--- config.mk ---
export PLATFORM = asap7
export DESIGN_NAME = manch_encoder
export DESIGN_NICKNAME = d
export VERILOG_FILES = /design/src/rtl/manch_pkg.sv /design/src/rtl/manch_half_tick.sv /design/src/rtl/manch_encoder.sv
export SDC_FILE = /design/constraint.sdc
export NUM_CORES = 1
export LEC_CHECK = 0
export BUFFER_PORTS_ARGS = -buffer_cell BUFx2_ASAP7_75t_R
export CAP_MARGIN = 20
export CORE_MARGIN = 2
export CORE_UTILIZATION = 54
export CORNER = TC
export CTS_BUF_LIST = BUFx4_ASAP7_75t_R
export CTS_CLUSTER_SIZE = 16
export DETAILED_ROUTE_END_ITERATION = 8
export PLACE_DENSITY = 0.75
export SYNTH_ARGS = -nofsm -noshare
export SYNTH_HDL_FRONTEND = slang
export SYNTH_HIERARCHICAL = 1
export SYNTH_MINIMUM_KEEP_SIZE = 0
export SYNTH_SLANG_ARGS = --single-unit
--- constraint.sdc ---
# times in ps, capacitances in fF
create_clock -name clk -period 310 [get_ports clk]
set_input_delay 62 -clock clk [delete_from_list [all_inputs] [get_ports clk]]
set_output_delay 62 -clock clk [all_outputs]
set_load 1 [all_outputs]
--- src/rtl/manch_pkg.sv ---
// Shared Manchester line definitions: FSM states, idle line level and
// half-bit period helper. Used by both the encoder and the decoder.
package manch_pkg;

  typedef enum logic [2:0] {
    IDLE   = 3'd0,
    START  = 3'd1,
    DATA   = 3'd2,
    PARITY = 3'd3,
    GAP    = 3'd4
  } manch_state_e;

  localparam logic LINE_IDLE = 1'b0;

  // Clock cycles per half-bit; BAUDRATE counts half-bits per second.
  function automatic int unsigned half_cycles(input int unsigned clk_freq,
                                              input int unsigned baudrate);
    return clk_freq / baudrate;
  endfunction

endpackage

--- src/rtl/manch_half_tick.sv ---
// Half-bit timebase: counts 0..HALF-1 and wraps, pulsing tick on the last
// count. restart forces the count back to 0 so a frame starts phase-aligned.
module manch_half_tick #(
  parameter int unsigned HALF = 81
) (
  input  logic clk,
  input  logic rst,
  input  logic restart,
  output logic tick
);

  localparam int unsigned CW = (HALF > 1) ? $clog2(HALF) : 1;

  logic [CW-1:0] cnt_q, cnt_d;

  // Wrap/restart decode and next count.
  always_comb begin
    tick = (cnt_q == CW'(HALF - 1));
    if (restart || tick) begin
      cnt_d = '0;
    end else begin
      cnt_d = cnt_q + CW'(1);
    end
  end

  // Counter register.
  always_ff @(posedge clk or posedge rst) begin
    if (rst) begin
      cnt_q <= '0;
    end else begin
      cnt_q <= cnt_d;
    end
  end

endmodule

--- src/rtl/manch_encoder.sv ---
// Manchester transmitter (IEEE 802.3 polarity: mid-bit rise = 1, fall = 0).
// Frame: START(1), 8 data bits LSB first, optional even parity, 2-half gap.
// Build option: define MANCH_PARITY_EN to insert the even-parity bit.
module manch_encoder
  import manch_pkg::*;
#(
  parameter int unsigned BAUDRATE = 230400,
  parameter int unsigned CLK_FREQ = 18_750_000
) (
  input  logic       clk,
  input  logic       rst,
  input  logic [7:0] tx_data,
  input  logic       tx_valid,
  output logic       tx_ready,
  output logic       tx_busy,
  output logic       tx_done,
  output logic       manch_out
);

  localparam int unsigned HALF = half_cycles(CLK_FREQ, BAUDRATE);

  manch_state_e state_q, state_d;
  logic [3:0]   idx_q, idx_d;
  logic [7:0]   shift_q, shift_d;
  logic         manch_q, manch_d;
  logic         done_q, done_d;
  logic         accept;
  logic         tick;
  logic         last_half;
  logic         bit_val;
`ifdef MANCH_PARITY_EN
  logic         par_q, par_d;
`endif

  assign tx_ready  = (state_q == IDLE);
  assign tx_busy   = ~tx_ready;
  assign tx_done   = done_q;
  assign manch_out = manch_q;
  assign accept    = tx_valid && tx_ready;

  manch_half_tick #(.HALF(HALF)) u_half_tick (
    .clk     (clk),
    .rst     (rst),
    .restart (accept),
    .tick    (tick)
  );

  // Next-state, half index, shift register and frame-end pulse.
  always_comb begin
    state_d   = state_q;
    idx_d     = idx_q;
    shift_d   = shift_q;
    done_d    = 1'b0;
    last_half = (state_q == DATA) ? (idx_q == 4'd15) : (idx_q == 4'd1);
    case (state_q)
      IDLE: begin
        if (accept) begin
          state_d = START;
          idx_d   = '0;
          shift_d = tx_data;
        end
      end
      START: begin
        if (tick) begin
          idx_d = last_half ? 4'd0 : idx_q + 4'd1;
          if (last_half) state_d = DATA;
        end
      end
      DATA: begin
        if (tick) begin
          if (idx_q[0]) shift_d = shift_q >> 1;
          idx_d = last_half ? 4'd0 : idx_q + 4'd1;
`ifdef MANCH_PARITY_EN
          if (last_half) state_d = PARITY;
`else
          if (last_half) state_d = GAP;
`endif
        end
      end
`ifdef MANCH_PARITY_EN
      PARITY: begin
        if (tick) begin
          idx_d = last_half ? 4'd0 : idx_q + 4'd1;
          if (last_half) state_d = GAP;
        end
      end
`endif
      GAP: begin
        if (tick) begin
          idx_d = last_half ? 4'd0 : idx_q + 4'd1;
          if (last_half) begin
            state_d = IDLE;
            done_d  = 1'b1;
          end
        end
      end
      default: begin
        state_d = IDLE;
        idx_d   = '0;
      end
    endcase
  end

  // Line level for the current half: ~b in the first half, b in the second.
  always_comb begin
    bit_val = 1'b0;
    manch_d = LINE_IDLE;
    case (state_q)
      START: begin
        bit_val = 1'b1;
        manch_d = idx_q[0] ? bit_val : ~bit_val;
      end
      DATA: begin
        bit_val = shift_q[0];
        manch_d = idx_q[0] ? bit_val : ~bit_val;
      end
`ifdef MANCH_PARITY_EN
      PARITY: begin
        bit_val = par_q;
        manch_d = idx_q[0] ? bit_val : ~bit_val;
      end
`endif
      default: manch_d = LINE_IDLE;
    endcase
  end

  // State, data and line registers; reset drops the line and any partial frame.
  always_ff @(posedge clk or posedge rst) begin
    if (rst) begin
      state_q <= IDLE;
      idx_q   <= '0;
      shift_q <= '0;
      manch_q <= LINE_IDLE;
      done_q  <= 1'b0;
    end else begin
      state_q <= state_d;
      idx_q   <= idx_d;
      shift_q <= shift_d;
      manch_q <= manch_d;
      done_q  <= done_d;
    end
  end

`ifdef MANCH_PARITY_EN
  // Even parity of the accepted byte, captured with the data.
  always_comb begin
    par_d = par_q;
    if (accept) par_d = ^tx_data;
  end

  // Parity register.
  always_ff @(posedge clk or posedge rst) begin
    if (rst) begin
      par_q <= 1'b0;
    end else begin
      par_q <= par_d;
    end
  end
`endif

endmodule

; ---- Yosys cells after proc, flatten, opt, wreduce, memory -nomap -nowiden
; Cells that the tools add are included.
[totals]
regBits = 24
input_bits = 11
wordCells = 57
[op_classes]
addsub = 2
eq_ne = 15
n_mux = 24
bitwise = 2
reduce_logical = 8
[op_table]
columns = cell, count
row1 = 8-bit two-way mux, 3
row2 = 3-bit two-way mux, 7
row3 = 8-bit one-hot mux with 2 select lines, 1
row4 = 2-bit inequality test (second input constant), 7
row5 = 4-bit two-way mux, 3
row6 = 3-bit one-hot mux with 4 select lines, 1
row7 = 4-bit one-hot mux with 2 select lines, 1
row8 = 7-bit by 1-bit adder with 7-bit output (second input constant), 1
row9 = 7-bit equality test (second input constant), 1
row10 = 7-bit two-way mux, 1
row11 = 7-bit AND reduction, 1
row12 = 1-bit two-way mux, 6
row13 = 4-bit by 1-bit adder with 4-bit output (second input constant), 1
row14 = 4-bit by 1-bit equality test with 1-bit output (second input constant), 1
row15 = 4-bit equality test (second input constant), 1
row16 = 2-bit by 1-bit inequality test with 1-bit output (second input constant), 2
row17 = 4-bit AND reduction, 1
row18 = 3-bit by 1-bit equality test with 1-bit output (second input constant), 1
row19 = 3-bit by 2-bit equality test with 1-bit output (second input constant), 1
row20 = 3-bit equality test (second input constant), 1
row21 = 3-bit logical NOT, 1
row22 = 3-bit OR reduction, 1
row23 = 1-bit NOT, 2
row24 = 1-bit one-hot mux with 2 select lines, 1
row25 = other kinds (4), 4

; ---- Longest topological paths before layout
; Gate-level depths: netlist of run 1.
[depth]
word_depth = 5
mapped_depth = 8
depth_no_buf = 8

; ---- Modules after synthesis
; Netlist of run 1, hierarchy kept.
[by_module_without_submodules]
columns = mod, n_inst, cells_each, area_per_inst_um2, seq_area_each_um2
row1 = manch_encoder, 1, 101, 14.653, 6.444
row2 = manch_half_tick, 1, 34, 5.205, 2.654

; ---- Worst setup path after synthesis of run 1
; No wires, ideal clock.
[synth_timing]
path_type = register to register
startpoint = register u_half_tick.cnt_q[0]
endpoint = register shift_q[7]
setup_time_ps = 8.7
arrival_time_ps = 279.7
required_ps = 301.3
path_slack_ps = 21.6
path_stages_with_launch = 8
n_path_buf = 1
path_cell_list = DFFASRHQNx1 -> AND5x1 -> AND2x2 -> INVx1 -> OR3x1 -> AO21x1 -> BUFx2 -> AO32x1
[synth_between]
elab_chain_len = 3
[synth_rtl]
columns = item, line
row1 = "start, declared", manch_half_tick.sv:14  ; logic [CW-1:0] cnt_q, cnt_d;
row2 = "start signal, assigned", manch_half_tick.sv:31  ; cnt_q <= cnt_d;
row3 = 7-bit equality test, manch_half_tick.sv:18  ; tick = (cnt_q == CW'(HALF - 1));
row4 = net tick, manch_encoder.sv:28  ; logic tick;
row5 = 2-bit inequality test (no source line), n/a
row6 = 4-bit AND reduction (no source line), n/a
row7 = "end signal, assigned", manch_encoder.sv:138  ; shift_q <= shift_d;
row8 = "end, declared", manch_encoder.sv:24  ; logic [7:0] shift_q, shift_d;
; The timed path passes the listed nets, and every way through them passes these cells.
; A chain may end at the register's enable or synchronous reset.

; ---- Worst setup path in the final report of run 1
[layout_timing]
startpoint = register state_q[1]
endpoint = output port tx_ready
[layout_between]
elab_chain_len = 1
[layout_rtl]
columns = item, line
row1 = "start, declared", manch_encoder.sv:22  ; manch_state_e state_q, state_d;
row2 = "start signal, assigned", manch_encoder.sv:136  ; state_q <= state_d;
row3 = 3-bit logical NOT, manch_encoder.sv:35  ; assign tx_ready = (state_q == IDLE);
row4 = "end, declared", manch_encoder.sv:14  ; output logic tx_ready,
; Every way passes these cells.

==> results of run 1 <==
[per-layer routing]
metal,vias to the layer above,share of wire
M2,737,0.35
M7,-,0
M3,75,0.52
M4,15,0.064
M1,519,-
M6,0,0
M5,0,0.067
[sequential cells by signal, indices dropped and copies added (netlist names)]
register           flops
u_half_tick/cnt_q      7
idx_q                  4
state_q                3
shift_q                8
tx_done                1
manch_out              1
[worst max-delay path, delay by kind of cell, from the launching register on]
kind | cells | cell delay, ps
flops | 1 | 78
simple gates | 1 | 22
buf+inv | 3 | 83
[final timing paths]
kind                            slack [ps]  cells after the start                        endpoint
worst max-delay path                    10                      4                        tx_ready
min in group clk                        30                      2          shift_q[7]$_DFFE_PP0P_
max in group asynchronous              242                      2          state_q[1]$_DFFE_PP0P_
worst min register to register          56                      1          shift_q[4]$_DFFE_PP0P_
worst min-delay path                    15                      2  u_half_tick/cnt_q[5]$_DFF_PP0_
worst max register to register          17                      7          shift_q[7]$_DFFE_PP0P_
[cells by family after synthesis]
| family | Yosys count | share of synthesized area |
|---|---|---|
| AO/OA/AOI/OAI | 34 | 0.198 |
| XOR/XNOR | 6 | 0.0485 |
| buffers and inverters | 23 | 0.0720 |
| flip-flops | 24 | 0.458 |
| other | 2 | 0.00441 |
| AND/OR/NAND/NOR | 46 | 0.219 |
[final cells by class]
cell class / instances / share of cell area
multi-input cells: 86 / 0.394
repair buffers: 23 / 0.0770
clock buffers: 3 / 0.0130
tie cells: 24 / 0.0447
well taps: 42 / 0.0521
clock inverters: 1 / 0.00248
inverters: 16 / 0.0298
flip-flops and latches: 24 / 0.387
[power groups by stage]
stage          sequential (µW)  clock (µW)  combinational [µW]
3_5_place_dp               145           0                 142
4_1_cts                    142        46.3                 143
3_3_place_gp               145           0                 140
2_1_floorplan              140           0                 120
5_1_grt                    144        48.6                 149
6_report                   142        45.2                 143
[cell usage in the layout, fill, tap and decap left out]
| master | netlist | layout |
|---|---|---|
| DFFASRHQNx1 | 24 | 24 |
| TIEHIx1 | 2 | 24 |
| INVx1 | 16 | 16 |
| BUFx2 | 4 | 14 |
| NAND2x1 | 12 | 12 |
| AOI21x1 | 10 | 10 |
| AND2x2 | 9 | 9 |
| BUFx3 | 0 | 9 |
| OA211x2 | 8 | 8 |
| OAI21x1 | 6 | 6 |
| OR3x1 | 5 | 5 |
| NOR2x1 | 5 | 5 |
| AND3x1 | 5 | 5 |
| AO32x1 | 4 | 4 |
| XOR2x2 | 4 | 4 |
| OA21x2 | 3 | 3 |
| BUFx4 | 0 | 3 |
| NAND3x1 | 2 | 2 |
| AND4x2 | 2 | 2 |
| AND4x1 | 2 | 2 |
| XNOR2x2 | 2 | 2 |
| AO21x1 | 1 | 1 |
| OR5x1 | 1 | 1 |
| AOI211x1 | 1 | 1 |
| AO21x2 | 1 | 1 |
| OR4x1 | 1 | 1 |
| INVx2 | 0 | 1 |
| AND5x1 | 1 | 1 |
| AND3x2 | 1 | 1 |
[metrics by stage]
step / power (µW) / setup WS, ps / utilization
global route: 342 / 4.96 / 0.691
global placement: 285 / 23.4 / 0.680
floorplan: 260 / 21.6 / -
CTS: 331 / 10.8 / 0.691
finish: 330 / 9.98 / 0.691
detailed placement: 287 / 19.5 / 0.680
==> results by stage, run 1 <==
Yosys:
- Yosys printed 33 warnings.
- By area the synthesized netlist is led by DFFASRHQNx1 46%, AOI21x1 5.9%, NAND2x1 5.3%.
- Each instance of the synthesized netlist takes up on average 0.147 µm².
- In the synthesized netlist, the number of instances is 135.
- The cell area that synthesis handed to floorplanning was 19.9 µm².
- Counting instances in the post-synthesis netlist gives the leading cell types as 24 x DFFASRHQNx1, 16 x INVx1, 12 x NAND2x1.
- Of the synthesized area, sequential elements account for 0.458.
- The primary flip-flop cell chosen by synthesis mapping is DFFASRHQNx1.
- DFFASRHQNx1 is the most common cell in the netlist.
- The largest area contributor in the synthesized netlist is DFFASRHQNx1.
- Counting flops with an async set or reset pin after synthesis yields a share of 1.00.
- The number of distinct library cells after synthesis is 27.
- The register bit total from synthesis is 24.
- The share of the synthesized area in the top cell type is 0.458.

Power:
- The internal cell power is 206 µW.
- The switching share of total power is 0.378.
- The share of total power dissipated in the clock network is 0.137.
- The part of the power in combinational logic is 0.432.
- The maximum vdd drop is ~0.0037 V.
- The power density of the placed cells is 14100 nW/µm².
- The analysis attributes to net switching a power of 125 µW.
- In this run the static leakage power is between 0.015 and 0.02 µW.
- The part of the total power dissipated in sequential elements is 0.431.

Run status:
- The run finished with clean final reports.

Timing:
- The worst-margin pin slew is between 100 and 150 ps.
- Measured against its own limit, the worst slew margin works out to 0.554.
- Setup repair after global routing left no endpoint under its margin.
- The minimum clock period is 300 ps.
- The worst clock skew is ~2.4 ps.
- The number of failing setup endpoints in the final timing report is 0.
- The post-route fraction of the period consumed by the critical path is 0.968.
- The number of hold-slack violations in the final timing report is 0.
- Across all hold checks on the routed design, the worst slack comes to 15.0 ps.
- The achievable clock frequency is 3330 MHz.
- The final total negative setup slack is 0 ps.
- The max-slew violation total from the final report was 0.

Setup path:
- The critical path starts at state_q[1]$_DFFE_PP0P_.
- At the worst endpoint, the required time is 248 ps.
- STA classifies the critical path startpoint as a register.
- Of all nets on the critical path, the largest fanout is 6.
- Data arrives at the worst endpoint at 238 ps.
- Walking the worst path, the cells encountered are BUFx3, NAND3x1, INVx1, BUFx2.
- On the worst path, the slowest cell contributes a delay of 78 ps.
- The launching point of the worst reg2reg path is u_half_tick/cnt_q[6]$_DFF_PP0_.
- The worst setup path is of the register to output port kind.
- STA classifies the critical path endpoint as an output port.
- The cell with the biggest individual delay on the critical path is DFFASRHQNx1.

Global route:
- The first global-routing pass estimated 554 µm of wire.
- In the global route stage, M2 resource usage came out at 0.0839.
- Across every metal layer, demand over resource in global routing totals 0.0417.
- The largest net degree at the start of global routing is 18.
- The total overflow left after global routing is 0.
- The number of global-route vias before repair was 1288.
- For this run, global-route usage on M3 was measured as 0.0849.
- The global routing usage on M4 is 0.0109.
- The layer flagged by global routing as most heavily used is M3.

Job:
- The count of max-cap constraint violations is 0.

CTS:
- The maximum root-to-sink buffer count is 2.
- Clock latency on the worst-skew pair, taken at its later pin, is 53 ps.
- The CTS tree is built.
- The clock sink total is 24.
- In this run, CTS created clock tree buffers numbering 3.
- Clock-pin slew was measured on the worst setup and hold paths at between 20 and 25 ps.
- CTS built an H-tree with a depth of 1.
- Buffers added to address setup during post-CTS repair amount to 0.
- The quantity of hold-fixing buffers added after cts is 0.
- The cell chosen for the clock root is BUFx4.
- The count of cells resized by post-cts repair is 0.

Floorplan:
- The die is slightly above 10 µm wide.
- The die covers 101 µm².
- The floorplan die height is 10.1 µm.
- For this configuration, the core starts out at a cell density of 0.584.
- The total area inside the core boundary comes to 34.0 µm².
- During I/O placement, the number of pins put on the boundary was 15.
- The floorplan has 21 rows.

Cells and area:
- After the flow finishes, the layout carries non-filler instances totaling roughly 220.
- The final-stage net count is 189.
- The area of all placed cells without fillers is 23.5 µm².
- The register area is about 9.1 µm².
- In the final layout, the share of cells above drive strength 1 is 0.322.
- Relative to the synthesized area, the layout overhead comes to 18.3%.
- The number of antenna diodes in the final layout is 0.
- Counting the fill cells in the layout gives around 190.
- The multi-input logic area is 9.24 µm².

Placement:
- The instance area at placement is 23.1 µm².
- Detailed placement finished with a half-perimeter wire length of 262 µm.
- In this run, placement finished with an instance count of 215.
- The number of buffers added on ports is 14.
- At the end of routability-driven placement, the weighted congestion stood at 0.507.

Worst hold path:
- The min-delay analysis places its worst path in the category input port to asynchronous set/reset pin.

Routing:
- The count of nets left with antenna violations once routing finished came out at 0.
- After detailed routing, the wire length on M2 is roughly 110 µm.
- The DRC marker count from the first detailed-route iteration is 31.
- The first detailed-routing pass took 3 iterations.
- The routed wire length is 329 µm.
- The count of vias placed by the detailed router is about 1300.
- Dividing the detail-routed wire length by the instance count gives 1.50 µm.
- Using the TritonRoute via totals, the vias-per-cell ratio works out to between 6 and 7.
- The remaining design rule violation count is 0.
- The M4 layer wire length in the routed design is 21 µm.
- The routed design uses 171 µm of M3 wire.
(Power assumes the default switching activity.)
==> run 2: changes to the inputs <==
--- a/config.mk
+++ b/config.mk
@@ -5,7 +5,6 @@
 export SDC_FILE = /design/constraint.sdc
 export NUM_CORES = 1
 export LEC_CHECK = 0
-export BUFFER_PORTS_ARGS = -buffer_cell BUFx2_ASAP7_75t_R
 export CAP_MARGIN = 20
 export CORE_MARGIN = 2
 export CORE_UTILIZATION = 54
@@ -13,7 +12,8 @@
 export CTS_BUF_LIST = BUFx4_ASAP7_75t_R
 export CTS_CLUSTER_SIZE = 16
 export DETAILED_ROUTE_END_ITERATION = 8
-export PLACE_DENSITY = 0.75
+export DONT_BUFFER_PORTS = 1
+export PLACE_DENSITY = 0.72
 export SYNTH_ARGS = -nofsm -noshare
 export SYNTH_HDL_FRONTEND = slang
 export SYNTH_HIERARCHICAL = 1
==> run 2 against run 1 <==
Global-route usage up 0.11 points. Highest routed layer unchanged. Design area down 3.9%. Fmax up 3.1%. Critical path type is now register to register. Critical endpoint is now shift_q[7]$_DFFE_PP0P_.
==> results by stage, run 2 (synthesis gave the netlist of run 1 again) <==
Run status:
- The run finished with clean final reports.

Timing:
- Setup repair after global routing left no endpoint under its margin.
- The minimum clock period is 291 ps (-8.96 ps).
- The worst-margin pin slew was 148 ps (+5.40 ps).
- The post-route fraction of the period consumed by the critical path is 0.939 (-0.0289).
- The number of hold-slack violations in the final timing report is 0 (unchanged).
- The worst clock skew is 2.79 ps (+0.370 ps).
- The max-slew violation total from the final report is 0 (unchanged).
- The number of failing setup endpoints in the final timing report is 0 (unchanged).
- The achievable clock frequency came to 3440 MHz (+3.1%).
- The final total negative setup slack was 0 ps (unchanged).
- The remaining max-slew budget at the tightest pin is 0.537 (-0.0169).

Routing:
- The remaining design rule violation count is 0 (unchanged).
- The count of vias placed by the detailed router was 1302 (-3.3%).
- The remaining antenna violation count is 0 (unchanged).
- The routed wirelength normalized by instance count is 1.59 µm (+6.0%).
- The routed wire length is 328 µm (-0.30%).
- The number of iterations in the first detailed-routing pass came to 3 (unchanged).
- The average via count per standard cell is 6.32 (+2.8%).
- The DRC marker count from the first detailed-route iteration came to 8 (-74%).

Cells and area:
- The total of fill cells in the finished design is 176 (-4.9%).
- The share of post-route cells with drive strength above 1 is 0.268 (-0.0537).
- The multi-input logic area is 9.24 µm² (unchanged).
- The number of standard cells in the final layout excluding fillers is 206 (-5.9%).
- Compared with the post-synthesis result, the final layout area differs by 13.7%.
- More flip-flops sit in one register than any other, and that register is shift_q.
- The antenna diode instance count is 0 (unchanged).
- The number of flip-flops in the largest register is 8 (unchanged).
- The fraction of the core area covered by cells at the end of the flow is 0.664 (-0.0270).
- The final-stage net count is 177 (-6.3%).
- In the layout the commonest cells are 24 x DFFASRHQNx1, 24 x TIEHIx1, 16 x INVx1, 12 x NAND2x1.
- The register area is 9.10 µm² (unchanged).
- The largest registers in the layout are shift_q: 8 flops, u_half_tick/cnt_q: 7 flops, idx_q: 4 flops.

Setup path:
- The type of the setup path with the least slack is register to register.
- The worst setup path is launched from a register.
- The highest fanout seen on the critical path was 8 (+2).
- Walking the worst path, the cells encountered are INVx1, AND5x1, AND2x2, INVx1, OR3x1, AO21x1, AO32x1.
- The cell occurring most often along the worst timing path is INVx1.
- The arrival time at the worst endpoint is 339 ps (+101 ps).
- The peak per-stage delay on the critical path is 63 ps (-15 ps).
- STA classifies the critical path endpoint as a register.
- The critical path required time is 358 ps (+110 ps).
- The slowest stage of the critical path belongs to the cell DFFASRHQNx1.

CTS:
- The cell sitting at the root of the clock tree is a BUFx4.
- The maximum root-to-sink buffer count is 2 (unchanged).
- The clock insertion delay at the later pin of the skew report is 53 ps (about the same).
- The clock edge transition at the registers on the reported setup and hold paths is 24 ps (about the same).
- The CTS buffer count came to 3 (unchanged).
- The count of cells resized by post-cts repair is 0 (unchanged).
- The clock sink total is 24 (unchanged).
- TritonCTS built the clock tree.
- The count of H-tree levels built during CTS is 1 (unchanged).

Floorplan:
- The x dimension of the die is 10.1 µm (unchanged).
- The starting density of the core is 0.584 (unchanged).
- The area of the die came to 101 µm² (unchanged).
- The number of core rows is 21 (unchanged).
- The number of I/O pins is 15 (unchanged).
- The area of the placeable core is 34.0 µm² (unchanged).
- The floorplan die height was 10.1 µm (unchanged).

Placement:
- The HPWL after detailed placement came to 262 µm (about the same).
- The last weighted congestion value of the routability-driven placer is 0.494 (-2.6%).
- The number of buffers added on ports is 0 (-14).
- The count of placed standard cells including taps is 202 (-6.0%).

Global route:
- The global-route total usage across every layer was 0.0428 (+0.00113).
- The first-pass GRT wire length is 565 µm (+2.0%).
- The number of global-route vias before repair was 1250 (-3.0%).
- The aggregate global routing overflow is 0 (unchanged).
- The largest net degree at the start of global routing is 18 (unchanged).

Job:
- The count of max-cap constraint violations came to 0 (unchanged).

Power:
- The power density of the placed cells is 14200 nW/µm² (+1.1%).
- The maximum vdd drop was 0.00338 V (-8.2%).
- The leakage power figure came to 0.0154 µW (-5.2%).

Worst hold path:
- The path category of the worst min-delay check is input port to register.
run 2: worst paths after layout:
check / end / cells past startpoint / startpoint / slack, ps
worst max-delay path: shift_q[7]$_DFFE_PP0P_ / 7 / u_half_tick/cnt_q[6]$_DFF_PP0_ / 19
worst min-delay path: state_q[0]$_DFFE_PP0P_ / 1 / tx_valid / 10
worst max register to register: shift_q[7]$_DFFE_PP0P_ / 7 / u_half_tick/cnt_q[6]$_DFF_PP0_ / 19
worst min register to register: shift_q[1]$_DFFE_PP0P_ / 1 / shift_q[1]$_DFFE_PP0P_ / 56
max in group asynchronous: state_q[0]$_DFFE_PP0P_ / 1 / rst / 259
min in group asynchronous: u_half_tick/cnt_q[2]$_DFF_PP0_ / 2 / rst / 15
run 2: final cells by class:
type / count / area share
clock buffer: 3 / 0.0136
sequential: 24 / 0.403
multi-input combinational: 86 / 0.410
inverter: 16 / 0.0310
tap: 42 / 0.0543
timing repair buffer: 11 / 0.0420
tie: 24 / 0.0465
run 2: where the power goes:
part           leakage, µW  switching (µW)  internal, µW  total, µW
combinational       0.0111            69.4          65.7        135
sequential         0.00389            26.1           116        142
clock             0.000358            25.8          17.7       43.6
total               0.0154             121           200        321
run 2: critical path: cells and delay by family, from the launching register on:
kind	cells	cell delay, ps
AND/OR/NAND/NOR	3	109
AO/OA/AOI/OAI	2	92
flip-flops	1	63
buffers and inverters	2	21
run 2: per-layer routing:
metal / track usage / part of all wire / up-vias / wire (µm)
M7: 0 / 0 / - / 0
M6: 0 / 0 / 0 / 0
M5: 0.0244 / 0.073 / 0 / 24
M4: 0.0109 / 0.061 / 16 / 20
M3: 0.0859 / 0.51 / 68 / 166
M2: 0.0883 / 0.36 / 724 / 117
M1: - / - / 494 / -
run 2: per-stage QoR:
step	power (µW)	cell area, µm²	worst slack [ps]	hold WS (ps)
global placement	278	22.2	23.7	56.5
global route	335	22.6	10.6	8.05
floorplan	260	20.8	21.6	55.1
detailed placement	280	22.2	22.1	57.4
CTS	322	22.6	19.1	10.1
finish	321	22.6	18.9	10.4
run 2: what timing repair did:
| action | CTS | global route |
|---|---|---|
| endpoints found under the hold margin | 7 | 0 |
| setup buffers | 0 | 0 |
| hold buffers | 1 | 0 |
==> run 3: changes to the inputs <==
--- a/config.mk
+++ b/config.mk
@@ -7,13 +7,13 @@
 export LEC_CHECK = 0
 export CAP_MARGIN = 20
 export CORE_MARGIN = 2
-export CORE_UTILIZATION = 54
+export CORE_UTILIZATION = 40
 export CORNER = TC
 export CTS_BUF_LIST = BUFx4_ASAP7_75t_R
 export CTS_CLUSTER_SIZE = 16
 export DETAILED_ROUTE_END_ITERATION = 8
 export DONT_BUFFER_PORTS = 1
-export PLACE_DENSITY = 0.72
+export SKIP_CTS_REPAIR_TIMING = 1
 export SYNTH_ARGS = -nofsm -noshare
 export SYNTH_HDL_FRONTEND = slang
 export SYNTH_HIERARCHICAL = 1
==> run 3 against run 2 <==
Power up 0.26%. Via count down 0.77%. Final cell count up 4.4%. Flip-flop and latch count unchanged. Routed wire length up 1.2%. First-iteration DRC count rose to 6.4 times the previous value. Clock power up 5%. Die area up 20%. Hold slack better by 0.21 ps. Setup slack better by 4.9 ps. Combinational power about the same. Non-clock buffer count unchanged.
==> results by stage, run 3 (synthesis gave the netlist of run 1 again) <==
Floorplan:
- The starting density of the core is 0.422 (-0.162).
- The area of the placeable core is 47.0 µm² (+38%).
- The floorplan die height came to 11.0 µm (+9.7%).
- The number of I/O pins was 15 (unchanged).
- The x dimension of the die was 11.0 µm (+9.7%).
- The number of core rows is 25 (+19%).
- The area of the die came to 122 µm² (+20%).

Placement:
- The last weighted congestion value of the routability-driven placer is 0.550 (+11%).
- The post-placement setup slack is 25.4 ps (+3.32 ps).
- The count of placed standard cells including taps was 210 (+4.0%).
- The HPWL after detailed placement is 267 µm (+1.9%).
- The number of buffers added on ports is 0 (unchanged).

Cells and area:
- The share of post-route cells with drive strength above 1 came to 0.273 (+0.00443).
- shift_q holds more flip-flops than any other register.
- In the layout the commonest cells are 24 x DFFASRHQNx1, 24 x TIEHIx1, 16 x INVx1, 12 x NAND2x1.
- The total of fill cells in the finished design is 251 (+43%).
- The number of flip-flops in the largest register is 8 (unchanged).
- The fraction of the core area covered by cells at the end of the flow is 0.486 (-0.178).
- The largest registers in the layout are shift_q: 8 flops, u_half_tick/cnt_q: 7 flops, idx_q: 4 flops.
- The multi-input logic area is 9.24 µm² (unchanged).
- Relative to the synthesized area, the layout overhead comes to 15.1%.
- The number of standard cells in the final layout excluding fillers is 215 (+4.4%).
- The final-stage net count is 177 (unchanged).
- The antenna diode instance count is 0 (unchanged).
- The register area is 9.10 µm² (unchanged).

Setup path:
- The critical path required time is 362 ps (+3 ps).
- The arrival time at the worst endpoint came to 338 ps (-2 ps).
- STA classifies the critical path startpoint as a register.
- The worst setup path is captured at a register.
- The type of the setup path with the least slack is register to register.
- The slack of the worst reg-to-reg path is 24 ps (+5 ps).
- The worst register-to-register path begins at u_half_tick/cnt_q[6]$_DFF_PP0_.
- The depth of the worst register-to-register path is 7 (unchanged).
- In this run the critical register-to-register path is captured at shift_q[7]$_DFFE_PP0P_.
- The highest fanout seen on the critical path is 8 (unchanged).

Global route:
- The number of global-route vias before repair was 1201 (-3.9%).
- The global-route total usage across every layer is 0.0343 (-0.00856).
- The largest net degree at the start of global routing came to 18 (unchanged).
- The aggregate global routing overflow was 0 (unchanged).
- The first-pass GRT wire length is 551 µm (-2.5%).

Routing:
- The DRC marker count from the first detailed-route iteration is 51 (+43).
- The number of iterations in the first detailed-routing pass is 4 (+1).
- The routed wirelength normalized by instance count was 1.54 µm (-3.0%).
- The routed wire length is 332 µm (+1.2%).
- The count of vias placed by the detailed router is 1292 (-0.77%).
- The remaining design rule violation count is 0 (unchanged).
- The average via count per standard cell came to 6.01 (-4.9%).
- The remaining antenna violation count is 0 (unchanged).

Worst hold path:
- The number of stages on the worst hold path is 1 (unchanged).
- The terminating pin of the worst hold path is state_q[0]$_DFFE_PP0P_.
- The startpoint identified for the worst hold timing path is tx_valid.
- The path category of the worst min-delay check is input port to register.

CTS:
- The CTS buffer count was 3 (unchanged).
- The clock insertion delay at the later pin of the skew report is 54 ps (about the same).
- The cell chosen for the clock root is BUFx4.
- The clock edge transition at the registers on the reported setup and hold paths came to 26 ps (+2 ps).
- The clock sink total came to 24 (unchanged).
- The CTS tree is built.
- The count of H-tree levels built during CTS came to 1 (unchanged).
- The maximum root-to-sink buffer count was 2 (unchanged).

Power:
- The maximum vdd drop is 0.00270 V (-20%).
- The power density of the placed cells is 14100 nW/µm² (-1.0%).
- The leakage power figure is 0.0154 µW (+0.40%).

Timing:
- The worst clock skew is 3.59 ps (+0.803 ps).
- The post-route fraction of the period consumed by the critical path came to 0.923 (-0.0158).
- The number of hold-slack violations in the final timing report was 0 (unchanged).
- The minimum clock period came to 286 ps (-4.91 ps).
- The worst-margin pin slew is 145 ps (-3.32 ps).
- The max-slew violation total from the final report was 0 (unchanged).
- The final total negative setup slack came to 0 ps (unchanged).
- Setup repair after global routing left no endpoint under its margin.
- The remaining max-slew budget at the tightest pin came to 0.548 (+0.0104).
- The number of failing setup endpoints in the final timing report is 0 (unchanged).
- The smallest setup slack after layout is 23.9 ps (+4.91 ps).
- The worst hold-check slack is 10.6 ps (+0.208 ps).
- The achievable clock frequency is 3490 MHz (+1.7%).

Job:
- The count of max-cap constraint violations was 0 (unchanged).

Run status:
- The flow ran to the end, and the final reports show no timing, DRC or antenna violations.
run 3: changes by cell type in the layout (fill, tap and decap cells not counted):
cell and delta:
INVx2 +1
run 3: worst max-delay path by stage:
| stage | startpoint | endpoint | slack (ps) | depth (start not counted) |
|---|---|---|---|---|
| after detailed placement | state_q[1]$_DFFE_PP0P_ | shift_q[3]$_DFFE_PP0P_ | 25 | 5 |
| final | u_half_tick/cnt_q[6]$_DFF_PP0_ | shift_q[7]$_DFFE_PP0P_ | 24 | 7 |
| after global routing | state_q[1]$_DFFE_PP0P_ | shift_q[5]$_DFFE_PP0P_ | 17 | 5 |
| after global placement | state_q[1]$_DFFE_PP0P_ | shift_q[5]$_DFFE_PP0P_ | 30 | 5 |
| after CTS | u_half_tick/cnt_q[6]$_DFF_PP0_ | shift_q[7]$_DFFE_PP0P_ | 24 | 7 |
| after floorplan | u_half_tick/cnt_q[0]$_DFF_PP0_ | shift_q[7]$_DFFE_PP0P_ | 22 | 7 |
run 3: area by class of cell:
type	count	area share
multi-input cells	86	0.404
flip-flops and latches	24	0.398
well taps	50	0.0638
tie cells	24	0.0459
repair buffers	11	0.0415
inverters	16	0.0306
clock buffers	3	0.0134
clock inverters	1	0.00255
run 3: stage by stage:
stage / cell area [µm²] / total power [µW]
6_report: 22.9 / 322
4_1_cts: 22.8 / 324
2_1_floorplan: 20.8 / 260
5_1_grt: 22.9 / 335
3_5_place_dp: 22.4 / 279
3_3_place_gp: 22.4 / 278
run 3: layer usage:
layer  routed length [µm]  GRT usage
M2                    126     0.0709
M3                    172     0.0708
M4                     16    0.00946
M5                     16     0.0151
M6                      0          0
M7                      0          0
run 3: power by group:
| group | total, µW | internal, µW | switching, µW | leakage [µW] |
|---|---|---|---|---|
| Sequential | 143 | 116 | 26.6 | 0.00389 |
| Combinational | 134 | 65.1 | 68.5 | 0.0111 |
| Clock | 45.6 | 18.5 | 27.1 | 0.000409 |
run 3: critical path, cell delays in order (launching register included):
cell and delay (ps):
DFFASRHQNx1 64, INVx1 13, AND5x1 41, AND2x2 28
INVx1 10, OR3x1 33, AO21x1 49, AO32x1 45
